--- config.mk ---
export PLATFORM = asap7
export DESIGN_NAME = fetch_decode_stage
export DESIGN_NICKNAME = d
export VERILOG_FILES = /design/src/rtl/fetch_decode_stage.sv
export SDC_FILE = /design/constraint.sdc
export NUM_CORES = 1
export LEC_CHECK = 0
export ABC_AREA = 1
export BUFFER_PORTS_ARGS = -buffer_cell BUFx2_ASAP7_75t_R
export CAP_MARGIN = 25
export CORE_AREA = 3 3 18.8 19
export CORNER = TC
export DETAILED_ROUTE_END_ITERATION = 10
export DIE_AREA = 0 0 21.8 22
export GPL_ROUTABILITY_DRIVEN = 0
export SETUP_SLACK_MARGIN = 5.0
export SLEW_MARGIN = 20
export SYNTH_ARGS = -nofsm -noshare
export SYNTH_HDL_FRONTEND = slang
export SYNTH_SLANG_ARGS = --single-unit
--- constraint.sdc ---
# times in ps, capacitances in fF
create_clock -name clk -period 270 [get_ports clk]
set_input_delay 27 -clock clk [delete_from_list [all_inputs] [get_ports clk]]
set_output_delay 27 -clock clk [all_outputs]
set_load 1 [all_outputs]
--- src/rtl/fetch_decode_stage.sv ---
// Fetch and decode front end: owns the PC, drives a synchronous-read instruction
// memory, registers returned words into IF/ID and decodes register-file fields.
module fetch_decode_stage #(
    parameter logic [31:0] RESET_PC = 32'h0000_0000,
    parameter int          XLEN     = 32
) (
    input  logic            clk,
    input  logic            rst_n,
    input  logic            stall,
    input  logic            redirect_valid,
    input  logic [XLEN-1:0] redirect_pc,
    output logic            imem_req,
    output logic [XLEN-1:0] imem_addr,
    input  logic [XLEN-1:0] imem_rdata,
    output logic [XLEN-1:0] instruction_memory,
    output logic [4:0]      rd,
    output logic [4:0]      rs1_address,
    output logic [4:0]      rs2_address,
    output logic            en,
    output logic            id_valid,
    output logic [XLEN-1:0] id_pc,
    output logic            illegal
);

    typedef enum logic [1:0] {
        ST_BOOT  = 2'd0,
        ST_RUN   = 2'd1,
        ST_HOLD  = 2'd2,
        ST_FLUSH = 2'd3
    } state_t;

    localparam logic [6:0] OP_LUI    = 7'b0110111;
    localparam logic [6:0] OP_AUIPC  = 7'b0010111;
    localparam logic [6:0] OP_JAL    = 7'b1101111;
    localparam logic [6:0] OP_JALR   = 7'b1100111;
    localparam logic [6:0] OP_LOAD   = 7'b0000011;
    localparam logic [6:0] OP_IMM    = 7'b0010011;
    localparam logic [6:0] OP_REG    = 7'b0110011;
    localparam logic [6:0] OP_BRANCH = 7'b1100011;
    localparam logic [6:0] OP_STORE  = 7'b0100011;
    localparam logic [6:0] OP_FENCE  = 7'b0001111;
    localparam logic [6:0] OP_SYSTEM = 7'b1110011;

    localparam logic [XLEN-1:0] WORD_MASK    = 32'hFFFF_FFFC;
    localparam logic [XLEN-1:0] RESET_PC_ALN = RESET_PC & WORD_MASK;

    // Opcodes that write a result into rd.
    function automatic logic is_write_opcode(input logic [6:0] op);
        logic hit;
        case (op)
            OP_LUI, OP_AUIPC, OP_JAL, OP_JALR,
            OP_LOAD, OP_IMM, OP_REG:           hit = 1'b1;
            default:                           hit = 1'b0;
        endcase
        return hit;
    endfunction

    // Any RV32I base opcode with the 32-bit encoding marker in bits [1:0].
    function automatic logic is_legal_opcode(input logic [6:0] op);
        logic hit;
        case (op)
            OP_BRANCH, OP_STORE, OP_FENCE, OP_SYSTEM: hit = 1'b1;
            default:                                  hit = is_write_opcode(op);
        endcase
        return hit && (op[1:0] == 2'b11);
    endfunction

    state_t            state_r;
    state_t            state_next_s;
    logic [XLEN-1:0]   pc_r;
    logic [XLEN-1:0]   fetch_pc_r;
    logic              fetch_valid_r;
    logic [XLEN-1:0]   instr_r;
    logic [XLEN-1:0]   id_pc_r;
    logic              id_valid_r;
    logic              advance_s;
    logic              capture_s;
    logic              req_s;
    logic              illegal_s;
    logic              en_s;

    // FSM state register.
    always_ff @(posedge clk or negedge rst_n) begin
        if (!rst_n) begin
            state_r <= ST_BOOT;
        end else begin
            state_r <= state_next_s;
        end
    end

    // FSM next state: a redirect wins over stall in every state.
    always_comb begin
        state_next_s = state_r;
        case (state_r)
            ST_BOOT, ST_RUN, ST_HOLD, ST_FLUSH: begin
                if (redirect_valid) begin
                    state_next_s = ST_FLUSH;
                end else if (stall) begin
                    state_next_s = ST_HOLD;
                end else begin
                    state_next_s = ST_RUN;
                end
            end
            default: state_next_s = ST_BOOT;
        endcase
    end

    // FSM outputs: fetch advance, IF/ID capture and memory request.
    always_comb begin
        advance_s = 1'b0;
        capture_s = 1'b0;
        if (redirect_valid) begin
            advance_s = 1'b0;
        end else if (stall) begin
            advance_s = 1'b0;
        end else begin
            advance_s = 1'b1;
            case (state_r)
                ST_RUN, ST_HOLD:   capture_s = fetch_valid_r;
                ST_BOOT, ST_FLUSH: capture_s = 1'b0;
                default:           capture_s = 1'b0;
            endcase
        end
        if (!rst_n) begin
            req_s = 1'b0;
        end else begin
            req_s = redirect_valid || !stall;
        end
    end

    // PC and in-flight fetch tracking; fetch_pc_r names the word arriving next cycle.
    always_ff @(posedge clk or negedge rst_n) begin
        if (!rst_n) begin
            pc_r          <= RESET_PC_ALN;
            fetch_pc_r    <= 32'h0000_0000;
            fetch_valid_r <= 1'b0;
        end else if (redirect_valid) begin
            pc_r          <= redirect_pc & WORD_MASK;
            fetch_valid_r <= 1'b0;
        end else if (advance_s) begin
            pc_r          <= pc_r + 32'd4;
            fetch_pc_r    <= pc_r;
            fetch_valid_r <= 1'b1;
        end else begin
            pc_r          <= pc_r;
            fetch_pc_r    <= fetch_pc_r;
            fetch_valid_r <= fetch_valid_r;
        end
    end

    // IF/ID pipeline register; word and PC are kept on a bubble, only valid drops.
    always_ff @(posedge clk or negedge rst_n) begin
        if (!rst_n) begin
            instr_r    <= 32'h0000_0000;
            id_pc_r    <= 32'h0000_0000;
            id_valid_r <= 1'b0;
        end else if (redirect_valid) begin
            id_valid_r <= 1'b0;
        end else if (capture_s) begin
            instr_r    <= imem_rdata;
            id_pc_r    <= fetch_pc_r;
            id_valid_r <= 1'b1;
        end else if (advance_s) begin
            id_valid_r <= 1'b0;
        end else begin
            id_valid_r <= id_valid_r;
        end
    end

    // Decode of the IF/ID word.
    always_comb begin
        illegal_s = 1'b0;
        en_s      = 1'b0;
        if (id_valid_r) begin
            illegal_s = !is_legal_opcode(instr_r[6:0]);
            en_s      = !illegal_s && is_write_opcode(instr_r[6:0])
                        && (instr_r[11:7] != 5'd0);
        end else begin
            illegal_s = 1'b0;
            en_s      = 1'b0;
        end
    end

    assign imem_req           = req_s;
    assign imem_addr          = pc_r;
    assign instruction_memory = instr_r;
    assign rd                 = instr_r[11:7];
    assign rs1_address        = instr_r[19:15];
    assign rs2_address        = instr_r[24:20];
    assign id_valid           = id_valid_r;
    assign id_pc              = id_pc_r;
    assign en                 = en_s;
    assign illegal            = illegal_s;

endmodule
==> run_summary.xml, run 1 <==
<?xml version="1.0" encoding="UTF-8"?>
<metrics>
  <group name="outcome">
    <metric name="outcome" unit="">complete, but fails checks</metric>
    <metric name="failing_checks" unit="">negative setup slack</metric>
  </group>
  <group name="clocking">
    <metric name="cts.sink_count" unit="">126</metric>
    <metric name="cts_made_buffers" unit="">17</metric>
    <metric name="cts_tree" unit="">built</metric>
    <metric name="worstSkewPairLatency" unit="ps">83</metric>
    <metric name="clk_transition_reported_paths" unit="ps">15</metric>
    <metric name="cts-root-buf" unit="">BUFx4_ASAP7_75t_R</metric>
    <metric name="ctsHtreeMaxLevel" unit="">4</metric>
    <metric name="ctsLongestPathBuffers" unit="">2</metric>
  </group>
  <group name="global_route">
    <metric name="globalRouteOverflowTotal" unit="">0</metric>
    <metric name="grt_pass1_vias" unit="">7074</metric>
    <metric name="wire_length_of_the_first_global_routing_pass" unit="µm">3880</metric>
    <metric name="globalRouteTotalUtil" unit="%">6.39</metric>
    <metric name="pin_count_of_the_biggest_net_entering_global_routing" unit="">98</metric>
  </group>
  <group name="setup_path">
    <metric name="cp-start-kind" unit="">flop</metric>
    <metric name="timing.reg2reg.setup_slack" unit="ps">13</metric>
    <metric name="critical_path.slowest_cell" unit="">DFFASRHQNx1_ASAP7_75t_R</metric>
    <metric name="worstPathCellList" unit="">INVx1 -&gt; AO21x1 -&gt; NAND2x1 -&gt; AOI21x1 -&gt; AND2x2 -&gt; BUFx3</metric>
    <metric name="worstPathRequired" unit="ps">243</metric>
    <metric name="worst-setup-path-type" unit="">reg2out</metric>
    <metric name="arrival" unit="ps">276</metric>
    <metric name="reg2reg_to" unit="">imem_addr[13]</metric>
    <metric name="critical-path-max-stage-delay" unit="ps">69</metric>
    <metric name="timing.critical_path.to_type" unit="">output port</metric>
    <metric name="worst_r2r_startpoint" unit="">imem_addr[3]</metric>
    <metric name="ff2ff_path_depth" unit="">6</metric>
    <metric name="worstPathMaxFanout" unit="">4</metric>
  </group>
  <group name="detailed_routing">
    <metric name="vias_per_cell" unit="">5.76</metric>
    <metric name="route.vias.total" unit="">7483</metric>
    <metric name="initialDrtViolationCount" unit="">166</metric>
    <metric name="detail_route.first_pass.iterations" unit="">4</metric>
    <metric name="final_antenna_net_count" unit="">0</metric>
    <metric name="detail_route.drc_violations" unit="">0</metric>
    <metric name="drt_wl_total" unit="µm">2560</metric>
    <metric name="avgRoutedWirePerCell" unit="µm">1.97</metric>
  </group>
  <group name="floorplanning">
    <metric name="dieHeight" unit="µm">22</metric>
    <metric name="die_area" unit="µm²">480</metric>
    <metric name="initial_core_util" unit="%">39.9</metric>
    <metric name="row_count" unit="">58</metric>
    <metric name="core_region_area" unit="µm²">247</metric>
    <metric name="floorplan.die.width" unit="µm">21.8</metric>
    <metric name="io_pins" unit="">183</metric>
  </group>
  <group name="yosys">
    <metric name="yosys_warn_count" unit="">1</metric>
    <metric name="ys_types" unit="">29</metric>
    <metric name="netlist_top_cells_area" unit="">DFFASRHQNx1_ASAP7_75t_R 48%, NOR2x1_ASAP7_75t_R 10%, AO21x1_ASAP7_75t_R 7.9%</metric>
    <metric name="synth.cell_area" unit="µm²">98.5</metric>
    <metric name="avgSynthCellArea" unit="µm²">0.138</metric>
    <metric name="netlist.area_leader.share" unit="%">48.5</metric>
    <metric name="synthesis.instances" unit="">713</metric>
    <metric name="synth_top_area_cell" unit="">DFFASRHQNx1_ASAP7_75t_R</metric>
    <metric name="synth_seq_cells" unit="">126</metric>
    <metric name="yosysSeqAreaShare" unit="%">48.5</metric>
  </group>
  <group name="final_layout">
    <metric name="final_core_util" unit="%">54.9</metric>
    <metric name="area_growth_syn_to_layout" unit="%">37.5</metric>
    <metric name="post_route_non_filler_standard_cell_count" unit="">1300</metric>
    <metric name="drive_above_1_share" unit="%">39.1</metric>
    <metric name="layout.nets" unit="">1239</metric>
    <metric name="antenna-diode-count" unit="">0</metric>
  </group>
  <group name="sta">
    <metric name="report.final.slew_viol_count" unit="">0</metric>
    <metric name="setup-violations-final" unit="">2</metric>
    <metric name="fin_ws" unit="ps">-33.1</metric>
    <metric name="tightestPinTransition" unit="ps">205</metric>
    <metric name="max_slew_margin" unit="%">35.9</metric>
    <metric name="final-hold-violation-count" unit="">0</metric>
    <metric name="rsz_0062_raised_after_global_routing" unit="">yes</metric>
    <metric name="setup-tns-final" unit="ps">-60.9</metric>
    <metric name="post-route-period-util" unit="%">112</metric>
    <metric name="timing.clock.skew" unit="ps">4.97</metric>
    <metric name="max_clock_freq" unit="MHz">3300</metric>
    <metric name="final.min_clock_period" unit="ps">303</metric>
  </group>
  <group name="placed_design">
    <metric name="dpl_worst_slack" unit="ps">14.2</metric>
    <metric name="io_buffer_count" unit="">176</metric>
    <metric name="post-place-cells" unit="">1098</metric>
    <metric name="hpwlAfterDp" unit="µm">1960</metric>
  </group>
  <group name="power">
    <metric name="total_leakage_power" unit="nW">90.4</metric>
    <metric name="vdd.ir_drop.worst" unit="mV">6.60</metric>
    <metric name="power" unit="mW">1.95</metric>
    <metric name="power_density" unit="mW/mm²">14400</metric>
  </group>
  <group name="hold_path">
    <metric name="worst_hold_path_type" unit="">in2reg</metric>
    <metric name="hold_start" unit="">redirect_pc[12]</metric>
    <metric name="holdPathStages" unit="">4</metric>
    <metric name="hold_path_end" unit="">imem_addr[12]</metric>
  </group>
  <group name="flow_run">
    <metric name="drv_cap" unit="">0</metric>
  </group>
</metrics>
==> cell usage after synthesis, drive strengths merged <==
library cell  count
OA21             19
AO22             22
AND4              2
BUF              48
NAND3             3
TIEHI             1
DFFASRHQN       126
OAI21            21
NOR3              1
AND5              1
NAND2            70
TIELO             1
AND3              3
AOI22             9
XOR2             13
AO221             1
INV             118
AND2             31
AO21             89
NOR2            121
AOI21            13
==> where the power goes <==
group          switching (mW)  internal (mW)
Combinational           0.298          0.359
Clock                   0.246          0.314
Sequential             0.0909          0.645
Total                   0.635           1.32
==> worst max-delay path: cells and delay by family, from the launching register on <==
kind	cells	cell delay [ps]
flops	1	69
compound gates	2	43
buf+inv	2	43
simple gates	2	38
==> through the flow <==
step / hold slack [ps] / instance area (µm²)
floorplan: 5.84 / 104
global placement: 51.6 / 118
detailed placement: 51.7 / 118
CTS: 1.36 / 135
global route: 0.138 / 135
finish: 3.78 / 135
==> cell type report <==
| type | instances | area, µm² |
|---|---|---|
| clock buffers | 21 | 3.89 |
| clock inverters | 11 | 1.02 |
| fillers | 1371 | 111 |
| inverters | 118 | 5.19 |
| multi-input cells | 419 | 41.3 |
| flip-flops and latches | 126 | 47.8 |
| well taps | 116 | 3.38 |
| tie cells | 130 | 5.69 |
| repair buffers | 359 | 27.2 |
==> cell usage in the layout, fill, tap and decap left out, types with 2 or more instances in the layout <==
cell	instances
BUFx2_ASAP7_75t_R	340
DFFASRHQNx1_ASAP7_75t_R	126
TIEHIx1_ASAP7_75t_R	126
NOR2x1_ASAP7_75t_R	117
INVx1_ASAP7_75t_R	116
AO21x1_ASAP7_75t_R	89
NAND2x1_ASAP7_75t_R	65
AND2x2_ASAP7_75t_R	31
AO22x1_ASAP7_75t_R	22
OAI21x1_ASAP7_75t_R	21
OA21x2_ASAP7_75t_R	19
BUFx10_ASAP7_75t_R	17
BUFx3_ASAP7_75t_R	14
AOI21x1_ASAP7_75t_R	13
XOR2x2_ASAP7_75t_R	10
AOI22x1_ASAP7_75t_R	9
NAND2x2_ASAP7_75t_R	5
NOR2x2_ASAP7_75t_R	4
TIELOx1_ASAP7_75t_R	4
NAND3x1_ASAP7_75t_R	3
XOR2x1_ASAP7_75t_R	3
INVx3_ASAP7_75t_R	3
INVx5_ASAP7_75t_R	3
INVx4_ASAP7_75t_R	3
BUFx6f_ASAP7_75t_R	3
INVx2_ASAP7_75t_R	2
AND3x1_ASAP7_75t_R	2
AND4x1_ASAP7_75t_R	2
BUFx4_ASAP7_75t_R	2
INVx6_ASAP7_75t_R	2
==> sequential cells by signal, indices dropped and copies added (netlist names) <==
name and cells:
id_pc 30, fetch_pc_r 30, imem_addr 30, instruction_memory 32, id_valid 1, state_r 2, fetch_valid_r 1
==> cell families (layout without fill, tap and decap cells) <==
group	after synthesis	in the layout	share of synthesized area (%)
buffers and inverters	166	509	9.47
other	2	130	0.0888
AND/OR/NAND/NOR	232	232	21.5
AO/OA/AOI/OAI	174	174	18.3
XOR/XNOR	13	13	2.16
flip-flops	126	126	48.5
==> layer usage <==
metal  vias to the layer above  part of all wire [%]  wire length, µm  global-route usage [%]
M1                        2986                     -                -                       -
M2                        4018                    37              955                    12.8
M3                         351                    45             1150                    12.2
M4                         128                    12              296                    3.78
M5                           0                   6.3              162                    2.56
M6                           0                     0                0                       0
M7                           -                     0                0                       0
==> what timing repair did <==
| item | in CTS | in global routing |
|---|---|---|
| pin swaps | 3 | 2 |
| endpoints found under the setup margin | 2 | 9 |
| hold endpoints to repair | 147 | 3 |
| gates resized for setup | 2 | 5 |
| hold buffers | 164 | 1 |
| setup buffers | 2 | 2 |
| gates cloned | 0 | 1 |
==> worst max-delay path by stage <==
stage | slack (ps) | start | cells after the start | endpoint
after floorplan | 28 | imem_addr[2] | 6 | imem_addr[13]
after global placement | 15 | imem_addr[3] | 6 | imem_addr[17]
after detailed placement | 14 | imem_addr[3] | 6 | imem_addr[17]
after CTS | -40 | instruction_memory[0] | 6 | en
after global routing | -49 | instruction_memory[1] | 6 | en
final | -33 | instruction_memory[4] | 6 | en
Note: power is estimated with default switching activity, not from simulation.
==> run 2: changes to the inputs <==
Settings changed: PLACE_DENSITY_LB_ADDON from default to 0.3.
==> run_summary.xml, run 2 (synthesis results as in run 1) <==
<?xml version="1.0" encoding="UTF-8"?>
<metrics>
  <group name="outcome">
    <metric name="outcome" unit="">complete, but fails checks</metric>
    <metric name="failing_checks" unit="">negative setup slack</metric>
  </group>
  <group name="detailed_routing">
    <metric name="route.vias.total" unit="">7639</metric>
    <metric name="avgRoutedWirePerCell" unit="µm">1.99</metric>
    <metric name="detail_route.first_pass.iterations" unit="">4</metric>
    <metric name="routed-wl-m3" unit="µm">1180</metric>
    <metric name="final_antenna_net_count" unit="">0</metric>
    <metric name="detail_route.drc_violations" unit="">0</metric>
    <metric name="drt_wl_total" unit="µm">2600</metric>
    <metric name="m4WireLength" unit="µm">308</metric>
    <metric name="m2Wirelength" unit="µm">927</metric>
    <metric name="vias_per_cell" unit="">5.85</metric>
    <metric name="initialDrtViolationCount" unit="">121</metric>
  </group>
  <group name="clocking">
    <metric name="ctsLongestPathBuffers" unit="">2</metric>
    <metric name="cts_made_buffers" unit="">17</metric>
    <metric name="cts-root-buf" unit="">BUFx4_ASAP7_75t_R</metric>
    <metric name="clk_transition_reported_paths" unit="ps">15</metric>
    <metric name="ctsHtreeMaxLevel" unit="">4</metric>
    <metric name="worstSkewPairLatency" unit="ps">84</metric>
    <metric name="cts.sink_count" unit="">126</metric>
    <metric name="cts_tree" unit="">built</metric>
  </group>
  <group name="final_layout">
    <metric name="antenna-diode-count" unit="">0</metric>
    <metric name="final_core_util" unit="%">55.1</metric>
    <metric name="layout.nets" unit="">1244</metric>
    <metric name="final.fill_count" unit="">1298</metric>
    <metric name="layout.cells.most_common" unit="">BUFx2_ASAP7_75t_R</metric>
    <metric name="leading_cell_types_in_the_layout_fill_and_taps_excluded" unit="">344 x BUFx2_ASAP7_75t_R, 126 x DFFASRHQNx1_ASAP7_75t_R, 126 x TIEHIx1_ASAP7_75t_R</metric>
    <metric name="drive_above_1_share" unit="%">39.4</metric>
    <metric name="largest_register_ffs" unit="">32</metric>
    <metric name="area_growth_syn_to_layout" unit="%">38.0</metric>
  </group>
  <group name="setup_path">
    <metric name="timing.critical_path.to_type" unit="">output port</metric>
    <metric name="worst_r2r_startpoint" unit="">imem_addr[3]</metric>
    <metric name="cp-start-kind" unit="">flop</metric>
    <metric name="timing.reg2reg.setup_slack" unit="ps">14</metric>
    <metric name="reg2reg_to" unit="">imem_addr[16]</metric>
    <metric name="worst-setup-path-type" unit="">reg2out</metric>
    <metric name="worstPathRequired" unit="ps">243</metric>
    <metric name="ff2ff_path_depth" unit="">7</metric>
    <metric name="arrival" unit="ps">276</metric>
    <metric name="worstPathMaxFanout" unit="">3</metric>
  </group>
  <group name="power">
    <metric name="power_switching" unit="mW">0.637</metric>
    <metric name="netSwitchingFraction" unit="%">32.6</metric>
    <metric name="vdd.ir_drop.worst" unit="mV">7.41</metric>
    <metric name="comb_power_share" unit="%">34.0</metric>
    <metric name="power_density" unit="mW/mm²">14400</metric>
    <metric name="power.sequential.fraction" unit="%">37.6</metric>
    <metric name="internal_power" unit="mW">1.32</metric>
    <metric name="clock_share_of_power" unit="%">28.3</metric>
    <metric name="total_leakage_power" unit="nW">91.0</metric>
  </group>
  <group name="floorplanning">
    <metric name="floorplan.die.width" unit="µm">21.8</metric>
    <metric name="die_area" unit="µm²">480</metric>
    <metric name="dieHeight" unit="µm">22</metric>
    <metric name="row_count" unit="">58</metric>
    <metric name="initial_core_util" unit="%">39.9</metric>
    <metric name="core_region_area" unit="µm²">247</metric>
    <metric name="io_pins" unit="">183</metric>
  </group>
  <group name="sta">
    <metric name="setup-tns-final" unit="ps">-62.0</metric>
    <metric name="post-route-period-util" unit="%">112</metric>
    <metric name="setup-violations-final" unit="">2</metric>
    <metric name="report.final.slew_viol_count" unit="">0</metric>
    <metric name="fin_ws" unit="ps">-33.5</metric>
    <metric name="timing.clock.skew" unit="ps">5.66</metric>
    <metric name="final.min_clock_period" unit="ps">303</metric>
    <metric name="max_slew_margin" unit="%">40.9</metric>
    <metric name="final-hold-violation-count" unit="">0</metric>
    <metric name="max_clock_freq" unit="MHz">3300</metric>
    <metric name="rsz_0062_raised_after_global_routing" unit="">yes</metric>
    <metric name="tightestPinTransition" unit="ps">189</metric>
    <metric name="worst_hold_slack" unit="ps">2.04</metric>
  </group>
  <group name="flow_run">
    <metric name="drv_cap" unit="">0</metric>
  </group>
  <group name="global_route">
    <metric name="pin_count_of_the_biggest_net_entering_global_routing" unit="">72</metric>
    <metric name="globalRouteOverflowTotal" unit="">0</metric>
    <metric name="globalRouteTotalUtil" unit="%">6.48</metric>
    <metric name="grt_pass1_vias" unit="">7230</metric>
    <metric name="wire_length_of_the_first_global_routing_pass" unit="µm">3920</metric>
  </group>
  <group name="hold_path">
    <metric name="worst_hold_path_type" unit="">in2async</metric>
  </group>
  <group name="placed_design">
    <metric name="io_buffer_count" unit="">176</metric>
    <metric name="hpwlAfterDp" unit="µm">1940</metric>
  </group>
</metrics>
[run 2: routing by layer]
metal	vias up	part of all wire, %	global-route usage [%]
M5	0	7.2	2.94
M3	420	45	12.4
M1	2995	-	-
M6	0	0	0
M2	4083	36	13.1
M7	-	0	0
M4	141	12	3.40
[run 2: timing repair]
action	4_1_cts	5_1_grt
hold buffers	169	1
gates resized for setup	2	7
hold endpoints to repair	125	1
pin swaps	3	2
cloned	0	1
endpoints found under the setup margin	2	26
setup buffers	1	4
[run 2: area by class of cell]
class,instances,area [µm²],share of cell area (%)
flip-flops and latches,126,47.8,35.1
multi-input cells,419,41.4,30.5
repair buffers,364,27.6,20.3
tie cells,130,5.69,4.18
inverters,118,5.19,3.82
clock buffers,20,3.82,2.81
well taps,116,3.38,2.49
clock inverters,12,1.05,0.772
[run 2: how the worst max path moves through the flow]
stage,endpoint,depth (start not counted),slack (ps),from
2_1_floorplan,imem_addr[13],6,28,imem_addr[2]
3_3_place_gp,imem_addr[17],6,16,imem_addr[3]
3_5_place_dp,imem_addr[17],6,13,imem_addr[3]
4_1_cts,en,6,-40,instruction_memory[0]
5_1_grt,en,6,-49,instruction_memory[1]
6_report,en,6,-33,instruction_memory[1]
[run 2: power groups by stage]
stage / combinational, mW / sequential (mW) / clock (mW)
CTS: 0.668 / 0.737 / 0.562
detailed placement: 0.581 / 0.747 / 0
global placement: 0.577 / 0.747 / 0
global route: 0.714 / 0.745 / 0.580
finish: 0.665 / 0.736 / 0.555
floorplan: 0.376 / 0.737 / 0
[run 2: worst max-delay path, cell delays in order, from the launching register on]
cell	delay, ps
DFFASRHQNx1_ASAP7_75t_R	62
INVx1_ASAP7_75t_R	19
AND4x1_ASAP7_75t_R	41
OAI21x1_ASAP7_75t_R	16
AOI21x1_ASAP7_75t_R	17
AND2x2_ASAP7_75t_R	22
BUFx3_ASAP7_75t_R	16
[run 2: metrics by stage]
| step | power, mW | setup WS (ps) | std cells | cell area [µm²] |
|---|---|---|---|---|
| floorplan | 1.11 | 27.7 | 841 | 104 |
| global placement | 1.32 | 16.3 | 1097 | 118 |
| detailed placement | 1.33 | 13.2 | 1097 | 118 |
| CTS | 1.97 | -40.4 | 1299 | 135 |
| global route | 2.04 | -48.8 | 1305 | 136 |
| finish | 1.96 | -33.5 | 1305 | 136 |
==> run 3: changes to the inputs <==
Settings changed: ABC_CLOCK_PERIOD_IN_PS from default to 270, REMOVE_ABC_BUFFERS from default to 1.
==> run_summary.xml, run 3 (synthesis results as in run 1) <==
<?xml version="1.0" encoding="UTF-8"?>
<metrics>
  <group name="outcome">
    <metric name="outcome" unit="">complete, but fails checks</metric>
    <metric name="failing_checks" unit="">negative setup slack</metric>
  </group>
  <group name="clocking">
    <metric name="cts-root-buf" unit="">BUFx4_ASAP7_75t_R</metric>
    <metric name="clk_transition_reported_paths" unit="ps">14</metric>
    <metric name="cts_made_buffers" unit="">17</metric>
    <metric name="ctsLongestPathBuffers" unit="">2</metric>
    <metric name="ctsHtreeMaxLevel" unit="">4</metric>
    <metric name="cts_tree" unit="">built</metric>
    <metric name="cts.sink_count" unit="">126</metric>
    <metric name="worstSkewPairLatency" unit="ps">84</metric>
  </group>
  <group name="setup_path">
    <metric name="worstPathCellList" unit="">INVx2 -&gt; AND4x1 -&gt; OAI21x1 -&gt; AOI21x1 -&gt; AND2x2 -&gt; BUFx3</metric>
    <metric name="cp-start-kind" unit="">flop</metric>
    <metric name="worst-setup-path-type" unit="">reg2out</metric>
    <metric name="worstPathMaxFanout" unit="">3</metric>
    <metric name="critical-path-max-stage-delay" unit="ps">66</metric>
    <metric name="arrival" unit="ps">276</metric>
    <metric name="cp_num_buf_inv" unit="">2</metric>
    <metric name="critical_path.slowest_cell" unit="">DFFASRHQNx1_ASAP7_75t_R</metric>
    <metric name="worstPathRequired" unit="ps">243</metric>
    <metric name="critPathTopFamily" unit="">flip-flops</metric>
    <metric name="timing.critical_path.to_type" unit="">output port</metric>
    <metric name="crit_path_start" unit="">instruction_memory[1]</metric>
    <metric name="worst_r2r_startpoint" unit="">imem_addr[5]</metric>
  </group>
  <group name="placed_design">
    <metric name="io_buffer_count" unit="">176</metric>
    <metric name="dpl_worst_slack" unit="ps">13.6</metric>
    <metric name="post-place-cells" unit="">1096</metric>
    <metric name="hpwlAfterDp" unit="µm">1860</metric>
    <metric name="placed_cell_area" unit="µm²">118</metric>
  </group>
  <group name="power">
    <metric name="total_leakage_power" unit="nW">92.1</metric>
    <metric name="power" unit="mW">1.98</metric>
    <metric name="vdd.ir_drop.worst" unit="mV">5.15</metric>
    <metric name="power_density" unit="mW/mm²">14500</metric>
  </group>
  <group name="sta">
    <metric name="timing.clock.skew" unit="ps">5.83</metric>
    <metric name="post-route-period-util" unit="%">112</metric>
    <metric name="rsz_0062_raised_after_global_routing" unit="">yes</metric>
    <metric name="setup-violations-final" unit="">2</metric>
    <metric name="fin_ws" unit="ps">-32.8</metric>
    <metric name="final.min_clock_period" unit="ps">303</metric>
    <metric name="final-hold-violation-count" unit="">0</metric>
    <metric name="max_slew_margin" unit="%">33.8</metric>
    <metric name="setup-tns-final" unit="ps">-58.6</metric>
    <metric name="report.final.slew_viol_count" unit="">0</metric>
    <metric name="max_clock_freq" unit="MHz">3300</metric>
    <metric name="worst_hold_slack" unit="ps">3.16</metric>
    <metric name="tightestPinTransition" unit="ps">212</metric>
  </group>
  <group name="floorplanning">
    <metric name="initial_core_util" unit="%">39.9</metric>
    <metric name="io_pins" unit="">183</metric>
    <metric name="dieHeight" unit="µm">22</metric>
    <metric name="floorplan.die.width" unit="µm">21.8</metric>
    <metric name="core_region_area" unit="µm²">247</metric>
    <metric name="die_area" unit="µm²">480</metric>
    <metric name="row_count" unit="">58</metric>
  </group>
  <group name="global_route">
    <metric name="wire_length_of_the_first_global_routing_pass" unit="µm">3960</metric>
    <metric name="grt_pass1_vias" unit="">7241</metric>
    <metric name="gr-max-usage-layer" unit="">M2</metric>
    <metric name="globalRouteOverflowTotal" unit="">0</metric>
    <metric name="grtUsagem2" unit="%">14.0</metric>
    <metric name="globalRouteTotalUtil" unit="%">6.48</metric>
    <metric name="grtUsagem4" unit="%">3.57</metric>
    <metric name="m3_usage" unit="%">12.0</metric>
    <metric name="pin_count_of_the_biggest_net_entering_global_routing" unit="">126</metric>
  </group>
  <group name="detailed_routing">
    <metric name="route.vias.total" unit="">7724</metric>
    <metric name="vias_per_cell" unit="">5.92</metric>
    <metric name="final_antenna_net_count" unit="">0</metric>
    <metric name="detail_route.first_pass.iterations" unit="">4</metric>
    <metric name="initialDrtViolationCount" unit="">169</metric>
    <metric name="drt_wl_total" unit="µm">2670</metric>
    <metric name="detail_route.drc_violations" unit="">0</metric>
    <metric name="avgRoutedWirePerCell" unit="µm">2.05</metric>
  </group>
  <group name="final_layout">
    <metric name="leading_cell_types_in_the_layout_fill_and_taps_excluded" unit="">340 x BUFx2_ASAP7_75t_R, 126 x DFFASRHQNx1_ASAP7_75t_R, 126 x TIEHIx1_ASAP7_75t_R</metric>
    <metric name="layout.cells.most_common" unit="">BUFx2_ASAP7_75t_R</metric>
    <metric name="largest_register_ffs" unit="">32</metric>
    <metric name="drive_above_1_share" unit="%">39.6</metric>
    <metric name="final_core_util" unit="%">55.3</metric>
    <metric name="antenna-diode-count" unit="">0</metric>
    <metric name="layout.cell_area.non_filler" unit="µm²">136</metric>
    <metric name="layout.nets" unit="">1243</metric>
    <metric name="area_growth_syn_to_layout" unit="%">38.5</metric>
    <metric name="post_route_non_filler_standard_cell_count" unit="">1304</metric>
  </group>
  <group name="flow_run">
    <metric name="drv_cap" unit="">0</metric>
  </group>
  <group name="hold_path">
    <metric name="worst_hold_path_type" unit="">in2reg</metric>
    <metric name="hold_start" unit="">redirect_pc[20]</metric>
  </group>
</metrics>
## run 3: cell count changes in the layout (fill, tap and decap cells not counted), sizes merged
cell and delta:
INV -4, BUF +2, NAND2 +1
## run 3: metal layers
metal	share of wire (%)	routed length, µm	vias to the layer above
M1	-	-	2995
M7	0	0	-
M6	0	0	0
M5	5.1	135	0
M4	13	334	112
M2	38	1010	4174
M3	44	1180	443
## run 3: worst paths after layout
check                                             end  slack [ps]  cells after the start
min in group asynchronous       instruction_memory[6]          14                      4
worst min register to register              id_pc[20]          66                      2
worst min-delay path                    imem_addr[20]           3                      5
worst max-delay path                               en         -33                      6
worst max register to register          imem_addr[26]          14                      7
max in group asynchronous               imem_addr[21]         182                      4
## run 3: layout make-up
type / count / area, µm²
Tap cell: 116 / 3.38
Sequential cell: 126 / 47.8
Timing Repair Buffer: 362 / 27.7
Clock buffer: 24 / 4.42
Tie cell: 130 / 5.69
Inverter: 118 / 5.19
Clock inverter: 8 / 0.656
Multi-Input combinational cell: 420 / 41.7
Fill cell: 1336 / 110
## run 3: worst reg2reg max path: stages (launching register included)
cell and delay, ps:
DFFASRHQNx1_ASAP7_75t_R 73, NOR2x1_ASAP7_75t_R 29, NAND2x2_ASAP7_75t_R 31, NOR2x2_ASAP7_75t_R 32
NAND2x2_ASAP7_75t_R 37, NOR2x1_ASAP7_75t_R 21, AOI21x1_ASAP7_75t_R 16, NAND2x1_ASAP7_75t_R 10
## run 3: where the power goes
part           leakage [nW]  internal [mW]  switching, mW
sequential             21.8          0.646         0.0908
combinational          63.1          0.365          0.300
clock                  7.17          0.343          0.233
## run 3: what timing repair did
action / CTS / global route
cloned: 0 / 3
setup endpoints to repair: 2 / 56
setup buffers: 3 / 5
gates resized for setup: 2 / 6
hold buffers: 162 / 3
pin swaps: 3 / 10
hold endpoints to repair: 87 / 8
